This design was run with modified .lib files in place of the original ASAP7 PDK's. Gate delays, capacitances and power were changed (see the excerpt below), so these are not the results of the original ASAP7. The PDK's .lef, .gds and wire RC files are unchanged.

$ cat src/rtl/pla.sv
// Registered programmable logic array: a programmable AND plane feeding a programmable OR plane.
// Optional macro PLA_INPUT_REG_EN adds a register on the input vector, giving 2-cycle latency from in.
module pla #(
  parameter int IN_WIDTH  = 4,
  parameter int OUT_WIDTH = 4,
  parameter int AND_WIDTH = 4
) (
  input  logic [IN_WIDTH-1:0]    in,
  output logic [OUT_WIDTH-1:0]   out,
  input  logic [2*IN_WIDTH-1:0]  andSel [AND_WIDTH],
  input  logic [AND_WIDTH-1:0]   orSel  [OUT_WIDTH],
  input  logic                   clk,
  input  logic                   rst
);

  logic [IN_WIDTH-1:0]  w_in;
  logic [AND_WIDTH-1:0] w_prod;
  logic [OUT_WIDTH-1:0] w_sum;
  logic [OUT_WIDTH-1:0] r_out;

  // Unselected literals are forced true; a term with no literals at all is forced false.
  function automatic logic product_term(input logic [2*IN_WIDTH-1:0] sel,
                                        input logic [IN_WIDTH-1:0]   vec);
    logic [2*IN_WIDTH-1:0] lit;
    lit = '0;
    for (int i = 0; i < IN_WIDTH; i++) begin
      lit[2*i]   = vec[i];
      lit[2*i+1] = ~vec[i];
    end
    return (|sel) & (&(lit | ~sel));
  endfunction

`ifdef PLA_INPUT_REG_EN
  logic [IN_WIDTH-1:0] r_in;

  // Input capture register, cleared by reset.
  always_ff @(posedge clk) begin
    if (rst) begin
      r_in <= '0;
    end else begin
      r_in <= in;
    end
  end

  assign w_in = r_in;
`else
  assign w_in = in;
`endif

  // AND plane: one product term per andSel entry.
  always_comb begin
    w_prod = '0;
    for (int j = 0; j < AND_WIDTH; j++) begin
      w_prod[j] = product_term(andSel[j], w_in);
    end
  end

  // OR plane: each output sums the product terms its orSel entry selects.
  always_comb begin
    w_sum = '0;
    for (int k = 0; k < OUT_WIDTH; k++) begin
      w_sum[k] = |(w_prod & orSel[k]);
    end
  end

  // Output register; reset discards whatever result was pending.
  always_ff @(posedge clk) begin
    if (rst) begin
      r_out <= '0;
    end else begin
      r_out <= w_sum;
    end
  end

  assign out = r_out;

endmodule

$ cat config.mk
export PLATFORM = asap7
export DESIGN_NAME = pla
export DESIGN_NICKNAME = d
export VERILOG_FILES = /design/src/rtl/pla.sv
export SDC_FILE = /design/constraint.sdc
export NUM_CORES = 1
export LEC_CHECK = 0
export BC_NLDM_LIB_FILES = /design/modified/asap7sc7p5t_AO_RVT_FF_nldm_211120.lib /design/modified/asap7sc7p5t_INVBUF_RVT_FF_nldm_220122.lib /design/modified/asap7sc7p5t_OA_RVT_FF_nldm_211120.lib /design/modified/asap7sc7p5t_SIMPLE_RVT_FF_nldm_211120.lib /design/modified/asap7sc7p5t_SEQ_RVT_FF_nldm_220123.lib
export BUFFER_PORTS_ARGS = -buffer_cell BUFx3_ASAP7_75t_R
export CAP_MARGIN = 20
export CORE_MARGIN = 1
export CORE_UTILIZATION = 40
export CORNER = BC
export CTS_BUF_LIST = BUFx16f_ASAP7_75t_R
export CTS_CLUSTER_SIZE = 8
export DETAILED_ROUTE_END_ITERATION = 7
export PLACE_DENSITY = 0.8
export SYNTH_ARGS = -nofsm -noshare
export SYNTH_HDL_FRONTEND = slang
export SYNTH_SLANG_ARGS = --single-unit
$ cat constraint.sdc
# times in ps, capacitances in fF
create_clock -name clk -period 229 [get_ports clk]
set_input_delay 45.8 -clock clk [delete_from_list [all_inputs] [get_ports clk]]
set_output_delay 45.8 -clock clk [all_outputs]
set_load 1 [all_outputs]
$ cat asap7_excerpts/config.mk
# Excerpt of asap7/config.mk
# The design's config.mk overrides what is set with ?=.
export DONT_USE_CELLS          = *x1p*_ASAP7* *xp*_ASAP7*
export DONT_USE_CELLS          += SDF* ICG*
export PLACE_DENSITY ?= 0.60
export MIN_ROUTING_LAYER       ?= M2
export MIN_CLK_ROUTING_LAYER   ?= M4
export MAX_ROUTING_LAYER       ?= M7
$ cat asap7_excerpts/tech.lef
# Excerpt of asap7/lef/asap7_tech_1x_201209.lef
LAYER M2
  TYPE ROUTING ;
  DIRECTION HORIZONTAL ;
  WIDTH 0.018 ;
  PITCH 0.045 0.036 ;
END M2
LAYER M3
  TYPE ROUTING ;
  DIRECTION VERTICAL ;
  PITCH 0.036 ;
  WIDTH 0.018 ;
END M3
LAYER M4
  TYPE ROUTING ;
  DIRECTION HORIZONTAL ;
  PITCH 0.048 ;
  WIDTH 0.024 ;
END M4
LAYER M5
  TYPE ROUTING ;
  DIRECTION VERTICAL ;
  PITCH 0.048 ;
  WIDTH 0.024 ;
END M5
LAYER M6
  TYPE ROUTING ;
  DIRECTION HORIZONTAL ;
  PITCH 0.064 ;
  WIDTH 0.032 ;
END M6
LAYER M7
  TYPE ROUTING ;
  DIRECTION VERTICAL ;
  PITCH 0.064 ;
  WIDTH 0.032 ;
  TYPE ROUTING ;
  DIRECTION VERTICAL ;
END M7
# Excerpt of asap7/lef/asap7sc7p5t_28_R_1x_220121a.lef
SITE asap7sc7p5t
  CLASS CORE ;
  SIZE 0.054 BY 0.270 ;
END asap7sc7p5t
$ cat asap7_excerpts/setRC.tcl
# Excerpt of asap7/setRC.tcl
# Resistance in kohm and capacitance in fF, per um of wire. Final timing uses extracted values instead.
set_layer_rc -layer M2 -resistance 4.62311E-02 -capacitance 1.84542E-01
set_layer_rc -layer M3 -resistance 3.63251E-02 -capacitance 1.53955E-01
set_layer_rc -layer M4 -resistance 2.03083E-02 -capacitance 1.89434E-01
set_layer_rc -layer M5 -resistance 1.93005E-02 -capacitance 1.71593E-01
set_layer_rc -layer M6 -resistance 1.18619E-02 -capacitance 1.76146E-01
set_layer_rc -layer M7 -resistance 1.25311E-02 -capacitance 1.47030E-01
set_wire_rc -signal -resistance 3.23151E-02 -capacitance 1.73323E-01
set_wire_rc -clock -resistance 5.13971E-02 -capacitance 1.44549E-01
$ cat asap7_excerpts/modified/cells.lib
/* modified .lib (not the original values) */
/* An excerpt, not the whole library; the values are the modified ones that the flow read. It holds,
   for a selection of cell families, the type with the most instances after synthesis of run 1. Some
   cells of the worst setup path after layout of run 1 are included. Some of that path's arcs have
   their delay table, with only the index points near the path's slews and loads. The other tables
   are samples, cut to their first index points. Units and nominal conditions, the same in each
   file, are given once. Other cells, attributes and tables are omitted. */
/* /design/modified/asap7sc7p5t_AO_RVT_FF_nldm_211120.lib (modified) */
library (asap7sc7p5t_AO_RVT_FF_nldm_211120) {
  delay_model : table_lookup;
  capacitive_load_unit (1,ff);
  leakage_power_unit : "1pW";
  time_unit : "1ps";
  voltage_unit : "1V";
  input_threshold_pct_fall : 50;
  input_threshold_pct_rise : 50;
  nom_voltage : 0.77;
  output_threshold_pct_fall : 50;
  output_threshold_pct_rise : 50;
  slew_lower_threshold_pct_fall : 10;
  slew_lower_threshold_pct_rise : 10;
  slew_upper_threshold_pct_fall : 90;
  slew_upper_threshold_pct_rise : 90;
  lu_table_template (delay_template_7x7_x1) {
    variable_1 : input_net_transition;
    variable_2 : total_output_net_capacitance;
  }
  cell (AO21x1_ASAP7_75t_R) {
    area : 0.08748;
    leakage_power () {
      value : 131.224;
    }
    pin (Y) {
      direction : output;
      function : "(A1 * A2) + (B)";
      timing () {
        related_pin : "A1";
        timing_sense : positive_unate;
        timing_type : combinational;
        cell_rise (delay_template_7x7_x1) {
          index_1 ("5, 10, 20");
          index_2 ("0.72, 1.44, 2.88");
          values ( \
            "17.1046, 20.2601, 25.912", \
            "18.3226, 21.4831, 27.1275", \
            "20.339, 23.5574, 29.2619" \
          );
        }
      }
    }
    pin (A1) {
      direction : input;
      capacitance : 0.527007;
      rise_capacitance : 0.527007;
      fall_capacitance : 0.519857;
    }
    pin (A2) {
      direction : input;
      capacitance : 0.539047;
      rise_capacitance : 0.539047;
      fall_capacitance : 0.538901;
    }
    pin (B) {
      direction : input;
      capacitance : 0.539294;
      rise_capacitance : 0.532795;
      fall_capacitance : 0.539294;
    }
  }
}
/* /design/modified/asap7sc7p5t_INVBUF_RVT_FF_nldm_220122.lib (modified) */
library (asap7sc7p5t_INVBUF_RVT_FF_nldm_211120) {
  lu_table_template (delay_template_7x7_x1) {
    variable_1 : input_net_transition;
    variable_2 : total_output_net_capacitance;
  }
  cell (BUFx3_ASAP7_75t_R) {
    area : 0.08748;
    leakage_power () {
      value : 164.386;
    }
    pin (Y) {
      direction : output;
      function : "A";
      timing () {
        related_pin : "A";
        timing_sense : positive_unate;
        timing_type : combinational;
        cell_fall (delay_template_7x7_x1) {
          index_1 ("5, 10");
          index_2 ("1.44, 2.88, 5.76");
          values ( \
            "19.4805, 22.0571, 26.4034", \
            "22.0627, 24.6413, 28.9766" \
          );
        }
      }
    }
    pin (A) {
      direction : input;
      capacitance : 0.568681;
      rise_capacitance : 0.56856;
      fall_capacitance : 0.568681;
    }
  }
  cell (INVx1_ASAP7_75t_R) {
    area : 0.04374;
    leakage_power () {
      value : 47.2935;
    }
    pin (Y) {
      direction : output;
      function : "!A";
      timing () {
        related_pin : "A";
        timing_sense : negative_unate;
        timing_type : combinational;
        cell_fall (delay_template_7x7_x1) {
          index_1 ("10, 20");
          index_2 ("0.72, 1.44");
          values ( \
            "7.50625, 10.0796", \
            "9.45058, 12.9035" \
          );
        }
      }
    }
    pin (A) {
      direction : input;
      capacitance : 0.629019;
      rise_capacitance : 0.628984;
      fall_capacitance : 0.629019;
    }
  }
}
/* /design/modified/asap7sc7p5t_OA_RVT_FF_nldm_211120.lib (modified) */
library (asap7sc7p5t_OA_RVT_FF_nldm_211120) {
  lu_table_template (delay_template_7x7_x1) {
    variable_1 : input_net_transition;
    variable_2 : total_output_net_capacitance;
  }
  power_lut_template (power_template_7x7_x1) {
    variable_1 : input_transition_time;
    variable_2 : total_output_net_capacitance;
  }
  cell (OA31x2_ASAP7_75t_R) {
    area : 0.2187;
    leakage_power () {
      value : 196.033;
    }
    pin (Y) {
      direction : output;
      function : "(A1 * B1) + (A2 * B1) + (A3 * B1)";
      timing () {
        related_pin : "A1";
        timing_sense : positive_unate;
        timing_type : combinational;
        cell_rise (delay_template_7x7_x1) {
          index_1 ("5, 10");
          index_2 ("1.44, 2.88");
          values ( \
            "20.6301, 23.3651", \
            "21.928, 24.6728" \
          );
        }
      }
      internal_power () {
        related_pin : "B1";
        when : "(!A1 * !A2 * A3)";
        rise_power (power_template_7x7_x1) {
          index_1 ("5, 10");
          index_2 ("1.44, 2.88");
          values ( \
            "0.167349, 0.172615", \
            "0.164598, 0.169775" \
          );
        }
      }
    }
    pin (A1) {
      direction : input;
      capacitance : 0.947553;
      rise_capacitance : 0.929969;
      fall_capacitance : 0.947553;
    }
    pin (A2) {
      direction : input;
      capacitance : 0.951731;
      rise_capacitance : 0.936296;
      fall_capacitance : 0.951731;
    }
    pin (A3) {
      direction : input;
      capacitance : 1.12393;
      rise_capacitance : 1.12393;
      fall_capacitance : 1.12239;
    }
    pin (B1) {
      direction : input;
      capacitance : 0.539479;
      rise_capacitance : 0.539479;
      fall_capacitance : 0.532181;
    }
  }
}
/* /design/modified/asap7sc7p5t_SIMPLE_RVT_FF_nldm_211120.lib (modified) */
library (asap7sc7p5t_SIMPLE_RVT_FF_nldm_250407) {
  lu_table_template (delay_template_7x7) {
    variable_1 : input_net_transition;
    variable_2 : total_output_net_capacitance;
  }
  power_lut_template (power_template_7x7) {
    variable_1 : input_transition_time;
    variable_2 : total_output_net_capacitance;
  }
  cell (AND4x1_ASAP7_75t_R) {
    area : 0.10206;
    cell_leakage_power : 83.3631;
    leakage_power () {
      value : 83.3631;
    }
    pin (Y) {
      direction : output;
      function : "(A * B * C * D)";
      timing () {
        related_pin : "A";
        timing_sense : positive_unate;
        timing_type : combinational;
        cell_rise (delay_template_7x7) {
          index_1 ("5, 10");
          index_2 ("0.72, 1.44");
          values ( \
            "18.844, 21.7004", \
            "19.99, 22.8451" \
          );
        }
      }
      internal_power () {
        related_pin : "D";
        rise_power (power_template_7x7) {
          index_1 ("5, 10");
          index_2 ("0.72, 1.44");
          values ( \
            "0.31538, 0.321354", \
            "0.307274, 0.313134" \
          );
        }
      }
    }
    pin (A) {
      direction : input;
      capacitance : 0.604983;
      rise_capacitance : 0.603877;
      fall_capacitance : 0.604983;
    }
    pin (B) {
      direction : input;
      capacitance : 0.56475;
      rise_capacitance : 0.56475;
      fall_capacitance : 0.555051;
    }
    pin (C) {
      direction : input;
      capacitance : 0.563142;
      rise_capacitance : 0.563142;
      fall_capacitance : 0.552581;
    }
    pin (D) {
      direction : input;
      capacitance : 0.579652;
      rise_capacitance : 0.579652;
      fall_capacitance : 0.56842;
    }
  }
  cell (NOR2x1_ASAP7_75t_R) {
    area : 0.08748;
    cell_leakage_power : 59.6348;
    leakage_power () {
      value : 59.6348;
    }
    pin (Y) {
      direction : output;
      function : "(!A * !B)";
      timing () {
        related_pin : "A";
        timing_sense : negative_unate;
        timing_type : combinational;
        cell_rise (delay_template_7x7) {
          index_1 ("5, 10, 20");
          index_2 ("0.72, 1.44, 2.88");
          values ( \
            "10.3653, 13.2512, 18.8955", \
            "12.2271, 15.2051, 20.8777", \
            "14.6258, 18.1763, 24.4795" \
          );
        }
      }
    }
    pin (A) {
      direction : input;
      capacitance : 1.12212;
      rise_capacitance : 1.08433;
      fall_capacitance : 1.12212;
    }
    pin (B) {
      direction : input;
      capacitance : 1.13732;
      rise_capacitance : 1.13732;
      fall_capacitance : 1.1353;
    }
  }
  cell (OR5x1_ASAP7_75t_R) {
    area : 0.11664;
    cell_leakage_power : 104.063;
    leakage_power () {
      value : 104.063;
    }
    pin (Y) {
      direction : output;
      function : "(A) + (B) + (C) + (D) + (E)";
      timing () {
        related_pin : "A";
        timing_sense : positive_unate;
        timing_type : combinational;
        cell_rise (delay_template_7x7) {
          index_1 ("5, 10");
          index_2 ("0.72, 1.44");
          values ( \
            "10.465, 12.3348", \
            "11.7911, 13.6606" \
          );
        }
      }
    }
    pin (A) {
      direction : input;
      capacitance : 0.595707;
      rise_capacitance : 0.595707;
      fall_capacitance : 0.593708;
    }
    pin (B) {
      direction : input;
      capacitance : 0.548602;
      rise_capacitance : 0.536638;
      fall_capacitance : 0.548602;
    }
    pin (C) {
      direction : input;
      capacitance : 0.546498;
      rise_capacitance : 0.533953;
      fall_capacitance : 0.546498;
    }
    pin (D) {
      direction : input;
      capacitance : 0.546924;
      rise_capacitance : 0.533405;
      fall_capacitance : 0.546924;
    }
    pin (E) {
      direction : input;
      capacitance : 0.589731;
      rise_capacitance : 0.575352;
      fall_capacitance : 0.589731;
    }
  }
}
/* /design/modified/asap7sc7p5t_SEQ_RVT_FF_nldm_220123.lib (modified) */
library (asap7sc7p5t_SEQ_RVT_FF_nldm_220123) {
  lu_table_template (delay_template_7x7) {
    variable_1 : input_net_transition;
    variable_2 : total_output_net_capacitance;
  }
  power_lut_template (passive_power_template_7x1) {
    variable_1 : input_transition_time;
  }
  cell (DFFHQNx1_ASAP7_75t_R) {
    area : 0.2916;
    leakage_power () {
      value : 146.177;
    }
    pin (QN) {
      direction : output;
      function : "IQN";
      timing () {
        related_pin : "CLK";
        timing_sense : non_unate;
        timing_type : rising_edge;
        cell_rise (delay_template_7x7) {
          index_1 ("5, 10");
          index_2 ("0.72, 1.44");
          values ( \
            "34.7675, 38.1988", \
            "36.3876, 39.7779" \
          );
        }
      }
    }
    pin (CLK) {
      direction : input;
      capacitance : 0.475029;
      rise_capacitance : 0.470879;
      fall_capacitance : 0.475029;
      internal_power () {
        when : "(!D * !QN)";
        fall_power (passive_power_template_7x1) {
          index_1 ("5, 10, 20");
          values ( \
            "0.846728, 0.839893, 0.83381" \
          );
        }
      }
    }
    pin (D) {
      direction : input;
      capacitance : 0.565429;
      rise_capacitance : 0.565429;
      fall_capacitance : 0.563523;
    }
    ff (IQN,IQNN) {
      clocked_on : "CLK";
      next_state : "!D";
    }
  }
}
The following results are with the modified .lib, not the original.
[Word-level counts from Yosys, hierarchy flattened]
Index checks and enable logic that the tools add are counted.
Word-level totals
  logic and storage cells: 33
  bits in registers: 4
  input bits: 54
Operators by class
  bitwise operators: 20
  reductions and logical operators: 12
Operators by type and width (number)
  8-bit inverter: 4
  8-bit bitwise OR: 4
  8-bit AND reduction: 4
  8-bit OR reduction: 4
  4-bit AND: 4
  4-bit OR reduction: 4
  1-bit AND: 4
  1-bit inverter: 4

[Depth between registers and ports, before layout]
Gate-level depths: netlist of run 1.
  depth after elaboration: 6
  mapped depth: 6
  mapped depth without buffers: 5

[Worst setup path after synthesis of run 1]
OpenSTA, ideal clock, no wires.
  path type: input-to-reg
  start point: input port in[2]
  end point: register r_out[1], in the netlist out[1]
  setup time: 15.6 ps
  setup slack: 44.3 ps
  stages on the path: 6
  arrival time: 169.1 ps
  path through: BUFx3 > INVx2 > OAI21x1 > AND5x2 > AO22x2 > OA31x2
Between the ends
  longest elaborated chain between the ends: 6
Ends and longest elaborated chain
  start: declaration: line 8  | input logic [IN_WIDTH-1:0] in,
  1-bit inverter: line 28  | lit[2*i+1] = ~vec[i];
  8-bit bitwise OR: line 30  | return (|sel) & (&(lit | ~sel));
  8-bit AND reduction: line 30
  1-bit AND: line 30
  4-bit AND *: line 62  | w_sum[k] = |(w_prod & orSel[k]);
  4-bit OR reduction *: line 62
  end signal: assignment: line 71  | r_out <= w_sum;
  end: declaration: line 19  | logic [OUT_WIDTH-1:0] r_out;
Every way passes the cells marked *; elsewhere a longest branch is shown, timed or not.
A chain may end at the register's enable or synchronous reset.

[Final worst setup path of run 1]
  start point: register r_out[2], in the netlist out[2]
  end point: output port out[2]
RTL lines
  end: declaration: line 9  | output logic [OUT_WIDTH-1:0] out,
No word-level cell between the ends.

[The excerpt's cells in the synthesized netlist of run 1]
Cells by type
  INVx1: number 13, area 0.569 µm²
  AND4x1: number 8, area 0.816 µm²
  AO21x1: number 8, area 0.700 µm²
  NOR2x1: number 7, area 0.612 µm²
  DFFHQNx1: number 4, area 1.166 µm²
  OA31x2: number 4, area 0.875 µm²
  OR5x1: number 4, area 0.467 µm²
  BUFx3: number 2, area 0.175 µm²
  other types (11): number 31, area 3.703 µm²
  total: number 81, area 9.083 µm²

[Worst setup path after layout of run 1, arc by arc]
Loads are pin plus wire capacitance. Wire resistance can move a delay away from a plain table lookup.
Start of the path
  path type: reg-to-output
  clock arrival at the launching flip-flop: 42.1 ps
Arcs
  DFFHQNx1: arc CLK to QN, edges rise to rise, input wire delay 0.0 ps, slew at the input 7.8 ps, output load 0.67 fF, arc delay 35.4 ps
  INVx1: arc A to Y, edges rise to fall, input wire delay 0.0 ps, slew at the input 12.3 ps, output load 0.63 fF, arc delay 7.6 ps
  BUFx3: arc A to Y, edges fall to fall, input wire delay 0.0 ps, slew at the input 8.3 ps, output load 1.26 fF, arc delay 20.8 ps
At the end point
  arrival time: 106.2 ps
  required time: 183.2 ps
  setup slack: 77.0 ps

The following results are with the modified .lib, not the original.
==> impl_metrics.tcl, run 1 <==
set metrics [dict create \
    grt_max_degree 9 \
    clock.fmax_mhz 6580 \
    slowest_delay_ps 35 \
    async_flop_share_pct 0 \
    grtUsageTotal_pct 7.55 \
    die_x_um 6.77 \
    intPower_w 0.000153 \
    regArea_um2 1.17 \
    sequentialPowerShare_pct 17.0 \
    ctsHoldBuffers 0 \
    worstPathMaxFanout 1 \
    cpMaxStageDelayCell "DFFHQNx1" \
    post_drt_wl_per_cell_um 1.50 \
    crit_family "flip-flops" \
    total_leakage_power_nw 13.1 \
    drtPass1Iterations 2 \
    die_y_um 6.77 \
    rows 17 \
    yosysTopAreaCellShare_pct 12.8 \
    synthTopCellsByArea "DFFHQNx1 (13%), AOI22x1 (9.6%), OA31x2 (9.6%), AND4x1 (9.0%), AO21x1 (7.7%)" \
    grt_pass1_vias 1151 \
    cts_sinks 4 \
    ys.flop_type "DFFHQNx1" \
    yosys.cell_types.count 19 \
    drv_cap 0 \
    cts_setup_buffers 0 \
    via_per_inst 5.96 \
    path_cells "INVx1, BUFx3" \
    synth_area_um2 9.08 \
    stdcell_count 171 \
    cts_tree "done" \
    max_slew_margin_pct 88.3 \
    status "completed" \
    yosysMostFrequentCell "INVx1" \
    via_count 1020 \
    multi_input_comb_area_um2 6.79 \
    setup_viol 0 \
    cp_num_buf_inv 2 \
    yosysTopAreaCell "DFFHQNx1" \
    p_clk_share_pct 54.2 \
    ys_ff_latch 4 \
    p_sw_w 0.0000430 \
    whs_ps 34.2 \
    critPathCaptureType "output port" \
    timing.final.max_slew_violations 0 \
    root_buffer "BUFx16f" \
    synth-seq-area-share_pct 12.8 \
    io_pins 58 \
    first_iter_violations 14 \
    post-route-period-util_pct 66.4 \
    drc_errors 0 \
    synth_nets 135 \
    drive_gt1_share_pct 54.0 \
    dpl.cell_count 168 \
    worst_slew_pin_slew_ps 37.4 \
    nFillCells 118 \
    hold_end "out[0]$_SDFF_PP0_" \
    hold_class "primary input to flip-flop" \
    power.density_cell_area_nw_per_um2 12600 \
    required_ps 183 \
    synthTopCellsByCount "INVx1 (13), AND4x1 (8), AO21x1 (8)" \
    tns_ps 0 \
    cts_resized 0 \
    power_frac_comb_pct 28.8 \
    hold_start "orSel[14]" \
    cts_max_path_buffers 2 \
    coreArea_um2 21.6 \
    routed_wl_um 256 \
    period_minus_slack_ps 152 \
    cts_buffers 3 \
    largest_reg_flops 4 \
    grt_pass1_wl_um 414 \
    startpoint "out[2]$_SDFF_PP0_" \
    place_congestion 0.506 \
    gr-total-overflow 0 \
    swShare_pct 21.9 \
    syn_avg_cell_area_um2 0.112 \
    post-route-util_pct 72.3 \
    worstSetupPathType "flip-flop to output port" \
    start_util_pct 42.1 \
    place_hpwl_um 243 \
    ant_nets 0 \
    n_antenna_cell 0 \
    die_area_um2 45.8 \
    finalHoldViolCount 0 \
    area_growth_pct 71.6 \
    synth_cells 81 \
    worstSetupStartpointType "flip-flop" \
    rsz0062_at_grt "false" \
    h-tree-depth 1 \
    hold_depth 3 \
    clk_pin_slew_ps 8 \
    fin_nets 193 \
    portBuffers 57 \
    ys_warn_count 1 \
    arrival_ps 106 \
    irDropWorstVdd_uv 7310 \
]
==> cell families (layout without fill, tap and decap cells) <==
kind of cell,count (synthesis),count (layout),share of synthesized area (%)
AOI/OAI and AO/OA,24,24,36.0
and+or+nand+nor,34,34,38.8
buffers and inverters,19,75,12.4
DFF,4,4,12.8
==> layer usage <==
layer | up-vias | wire length [um] | GRT usage [%]
M1 | 420 | - | -
M2 | 477 | 70 | 11.5
M3 | 88 | 116 | 14.6
M4 | 35 | 44 | 6.64
M5 | 0 | 25 | 4.83
M6 | 0 | 0 | 0
M7 | - | 0 | 0
==> stage by stage <==
step                setup WS [ps]  total power, W  instance area, um^2
finish                       77.0        0.000196                 15.6
global route                 74.3        0.000203                 15.6
CTS                          76.2        0.000198                 15.6
detailed placement           30.6       0.0000906                 14.6
global placement             32.2       0.0000899                 14.6
floorplan                    44.3       0.0000628                 9.08
==> cells in the final DEF (no fill, tap or decap), types with 3 or more instances in the layout <==
cell type	n
BUFx3	57
INVx1	13
OR4x1	4
NOR2x1	7
AND3x1	7
OA31x2	4
BUFx16f	3
AOI22x1	6
DFFHQNx1	4
OR5x1	4
AO21x1	8
AND4x1	8
AO22x2	4
==> power by group through the flow <==
stage / registers [W] / logic [W] / clock network, W
5_1_grt: 0.0000333 / 0.0000589 / 0.000111
6_report: 0.0000333 / 0.0000565 / 0.000106
4_1_cts: 0.0000333 / 0.0000566 / 0.000108
2_1_floorplan: 0.0000340 / 0.0000289 / 0
3_5_place_dp: 0.0000340 / 0.0000566 / 0
3_3_place_gp: 0.0000340 / 0.0000559 / 0
==> worst max-delay path by stage <==
stage	slack (ps)	end	depth (start not counted)
2_1_floorplan	44	out[1]$_SDFF_PP0_	6
3_3_place_gp	32	out[1]$_SDFF_PP0_	6
3_5_place_dp	31	out[3]$_SDFF_PP0_	6
4_1_cts	76	out[1]	2
5_1_grt	74	out[3]	2
6_report	77	out[2]	2
==> layout make-up <==
class,count,area share [%]
sequential,4,7.48
timing repair buffer,57,32.0
clock buffer,3,6.17
inverter,15,4.40
multi-input combinational,58,43.6
tap,34,6.36
Power figures use the tool's default switching activity.
==> inputs of run 2 (changes only) <==
--- a/config.mk
+++ b/config.mk
@@ -9,12 +9,12 @@
 export BUFFER_PORTS_ARGS = -buffer_cell BUFx3_ASAP7_75t_R
 export CAP_MARGIN = 20
 export CORE_MARGIN = 1
-export CORE_UTILIZATION = 40
+export CORE_UTILIZATION = 36
 export CORNER = BC
 export CTS_BUF_LIST = BUFx16f_ASAP7_75t_R
 export CTS_CLUSTER_SIZE = 8
 export DETAILED_ROUTE_END_ITERATION = 7
-export PLACE_DENSITY = 0.8
+export PLACE_DENSITY = 0.76
 export SYNTH_ARGS = -nofsm -noshare
 export SYNTH_HDL_FRONTEND = slang
 export SYNTH_SLANG_ARGS = --single-unit
==> constraint.sdc (replaced) <==
# times in ps, capacitances in fF
create_clock -name clk -period 130 [get_ports clk]
set_input_delay 26 -clock clk [delete_from_list [all_inputs] [get_ports clk]]
set_output_delay 26 -clock clk [all_outputs]
set_load 1 [all_outputs]
The following results are with the modified .lib, not the original.
==> impl_metrics.tcl, run 2 (same netlist as run 1, synthesis figures left out) <==
set metrics [dict create \
    finalHoldViolCount 0 \
    coreArea_um2 24.1 \
    arrival_ps 106 \
    portBuffers 57 \
    drtPass1Iterations 3 \
    multi_input_comb_area_um2 6.79 \
    hold_class "primary input to flip-flop" \
    max_slew_margin_pct 89.4 \
    cts_tree "done" \
    post_drt_wl_per_cell_um 1.51 \
    rsz0062_at_grt "true" \
    fin_ws_ps -2.41 \
    gr-total-overflow 0 \
    n_antenna_cell 0 \
    worstSetupPathType "flip-flop to output port" \
    clk_pin_slew_ps 8 \
    via_per_inst 5.74 \
    final_cell_mix "BUFx3 (59), INVx1 (13), AO21x1 (8), AND4x1 (8)" \
    worstSetupStartpointType "flip-flop" \
    grt_use_m3_pct 14.2 \
    post-route-period-util_pct 102 \
    p_clk_share_pct 53.8 \
    timing.final.max_slew_violations 0 \
    root_buffer "BUFx16f" \
    status "finished with violations" \
    dpl_cell_area_um2 15.0 \
    fin_area_um2 16.0 \
    cts_buffers 3 \
    p_sw_w 0.0000764 \
    period_minus_slack_ps 132 \
    worstPathMaxFanout 1 \
    swShare_pct 21.9 \
    drv_cap 0 \
    h-tree-depth 1 \
    grt.busiest_layer "M3" \
    violations "setup timing" \
    grt_max_degree 9 \
    cts_setup_buffers 0 \
    power.density_cell_area_nw_per_um2 21800 \
    via_count 1010 \
    critPathCaptureType "output port" \
    drive_gt1_share_pct 55.0 \
    grt_pass1_wl_um 449 \
    nFillCells 135 \
    slowest_delay_ps 36 \
    ant_nets 0 \
    total_leakage_power_nw 13.4 \
    sequentialPowerShare_pct 16.8 \
    required_ps 104 \
    cts_sinks 4 \
    clock.fmax_mhz 7550 \
    hold_end "out[0]$_SDFF_PP0_" \
    place_hpwl_um 255 \
    setup_viol 4 \
    die_area_um2 49.3 \
    grtUsagem4_pct 5.22 \
    intPower_w 0.000272 \
    start_util_pct 37.6 \
    die_x_um 7.02 \
    grt_pass1_vias 1146 \
    routed_wl_um 266 \
    power_frac_comb_pct 29.4 \
    drc_errors 0 \
    area_growth_pct 75.8 \
    cp_num_buf_inv 2 \
    m2_usage_pct 10.8 \
    cpMaxStageDelayCell "DFFHQNx1" \
    first_iter_violations 24 \
    stdcell_count 176 \
    rows 18 \
    path_cells "INVx1, BUFx3" \
    irDropWorstVdd_uv 15300 \
    place_congestion 0.504 \
    dpl.cell_count 173 \
    hold_depth 3 \
    largest_reg_flops 4 \
    regArea_um2 1.17 \
    layout_commonest_cell "BUFx3" \
    grtUsageTotal_pct 7.07 \
    io_pins 58 \
    hold_start "orSel[14]" \
    worst_slew_pin_slew_ps 33.9 \
    post-route-util_pct 66.1 \
    cts_max_path_buffers 2 \
    fin_nets 196 \
    total_power_w 0.000348 \
    die_y_um 7.02 \
    crit_family "flip-flops" \
]
-- run 2: area by class of cell --
cell class / count / share of cell area, %
multi-input combinational: 58 / 42.6
timing repair buffer: 60 / 33.1
sequential: 4 / 7.31
tap: 36 / 6.58
clock buffer: 3 / 6.03
inverter: 15 / 4.47
-- run 2: power by group through the flow --
stage                     registers [W]   logic, W  clock network, W
after floorplan               0.0000599  0.0000530                 0
after detailed placement      0.0000599   0.000102                 0
after CTS                     0.0000587   0.000102          0.000189
after global routing          0.0000588   0.000107          0.000191
final                         0.0000587   0.000102          0.000187
after global placement        0.0000599   0.000101                 0
-- run 2: worst max-delay path by stage --
stage	endpoint	depth (start not counted)	from	slack (ps)
2_1_floorplan	out[1]$_SDFF_PP0_	6	in[0]	-30
3_3_place_gp	out[2]$_SDFF_PP0_	6	in[0]	-45
3_5_place_dp	out[1]$_SDFF_PP0_	6	in[0]	-47
4_1_cts	out[1]	2	out[1]$_SDFF_PP0_	-4
5_1_grt	out[3]	2	out[3]$_SDFF_PP0_	-6
6_report	out[1]	2	out[1]$_SDFF_PP0_	-2
-- run 2: routing by layer --
layer | wire, um | vias to the layer above | part of all wire, %
M4 | 41 | 32 | 15
M2 | 73 | 472 | 27
M6 | 0 | 0 | 0
M5 | 29 | 0 | 11
M3 | 122 | 80 | 46
M7 | 0 | - | 0
M1 | - | 426 | -
-- run 2: per-stage QoR --
step	TNS [ps]	hold slack, ps	worst slack (ps)
2_1_floorplan	-117	40.7	-29.5
3_3_place_gp	-179	58.9	-45.1
3_5_place_dp	-186	59.0	-46.7
4_1_cts	-13.2	14.2	-3.82
5_1_grt	-21.9	14.6	-6.05
6_report	-8.62	14.5	-2.41
-- run 2: what timing repair did --
item | CTS | global route
gates resized for setup | 0 | 1
hold endpoints to repair | 0 | 0
endpoints found under the setup margin | 4 | 8
hold buffers | 0 | 0
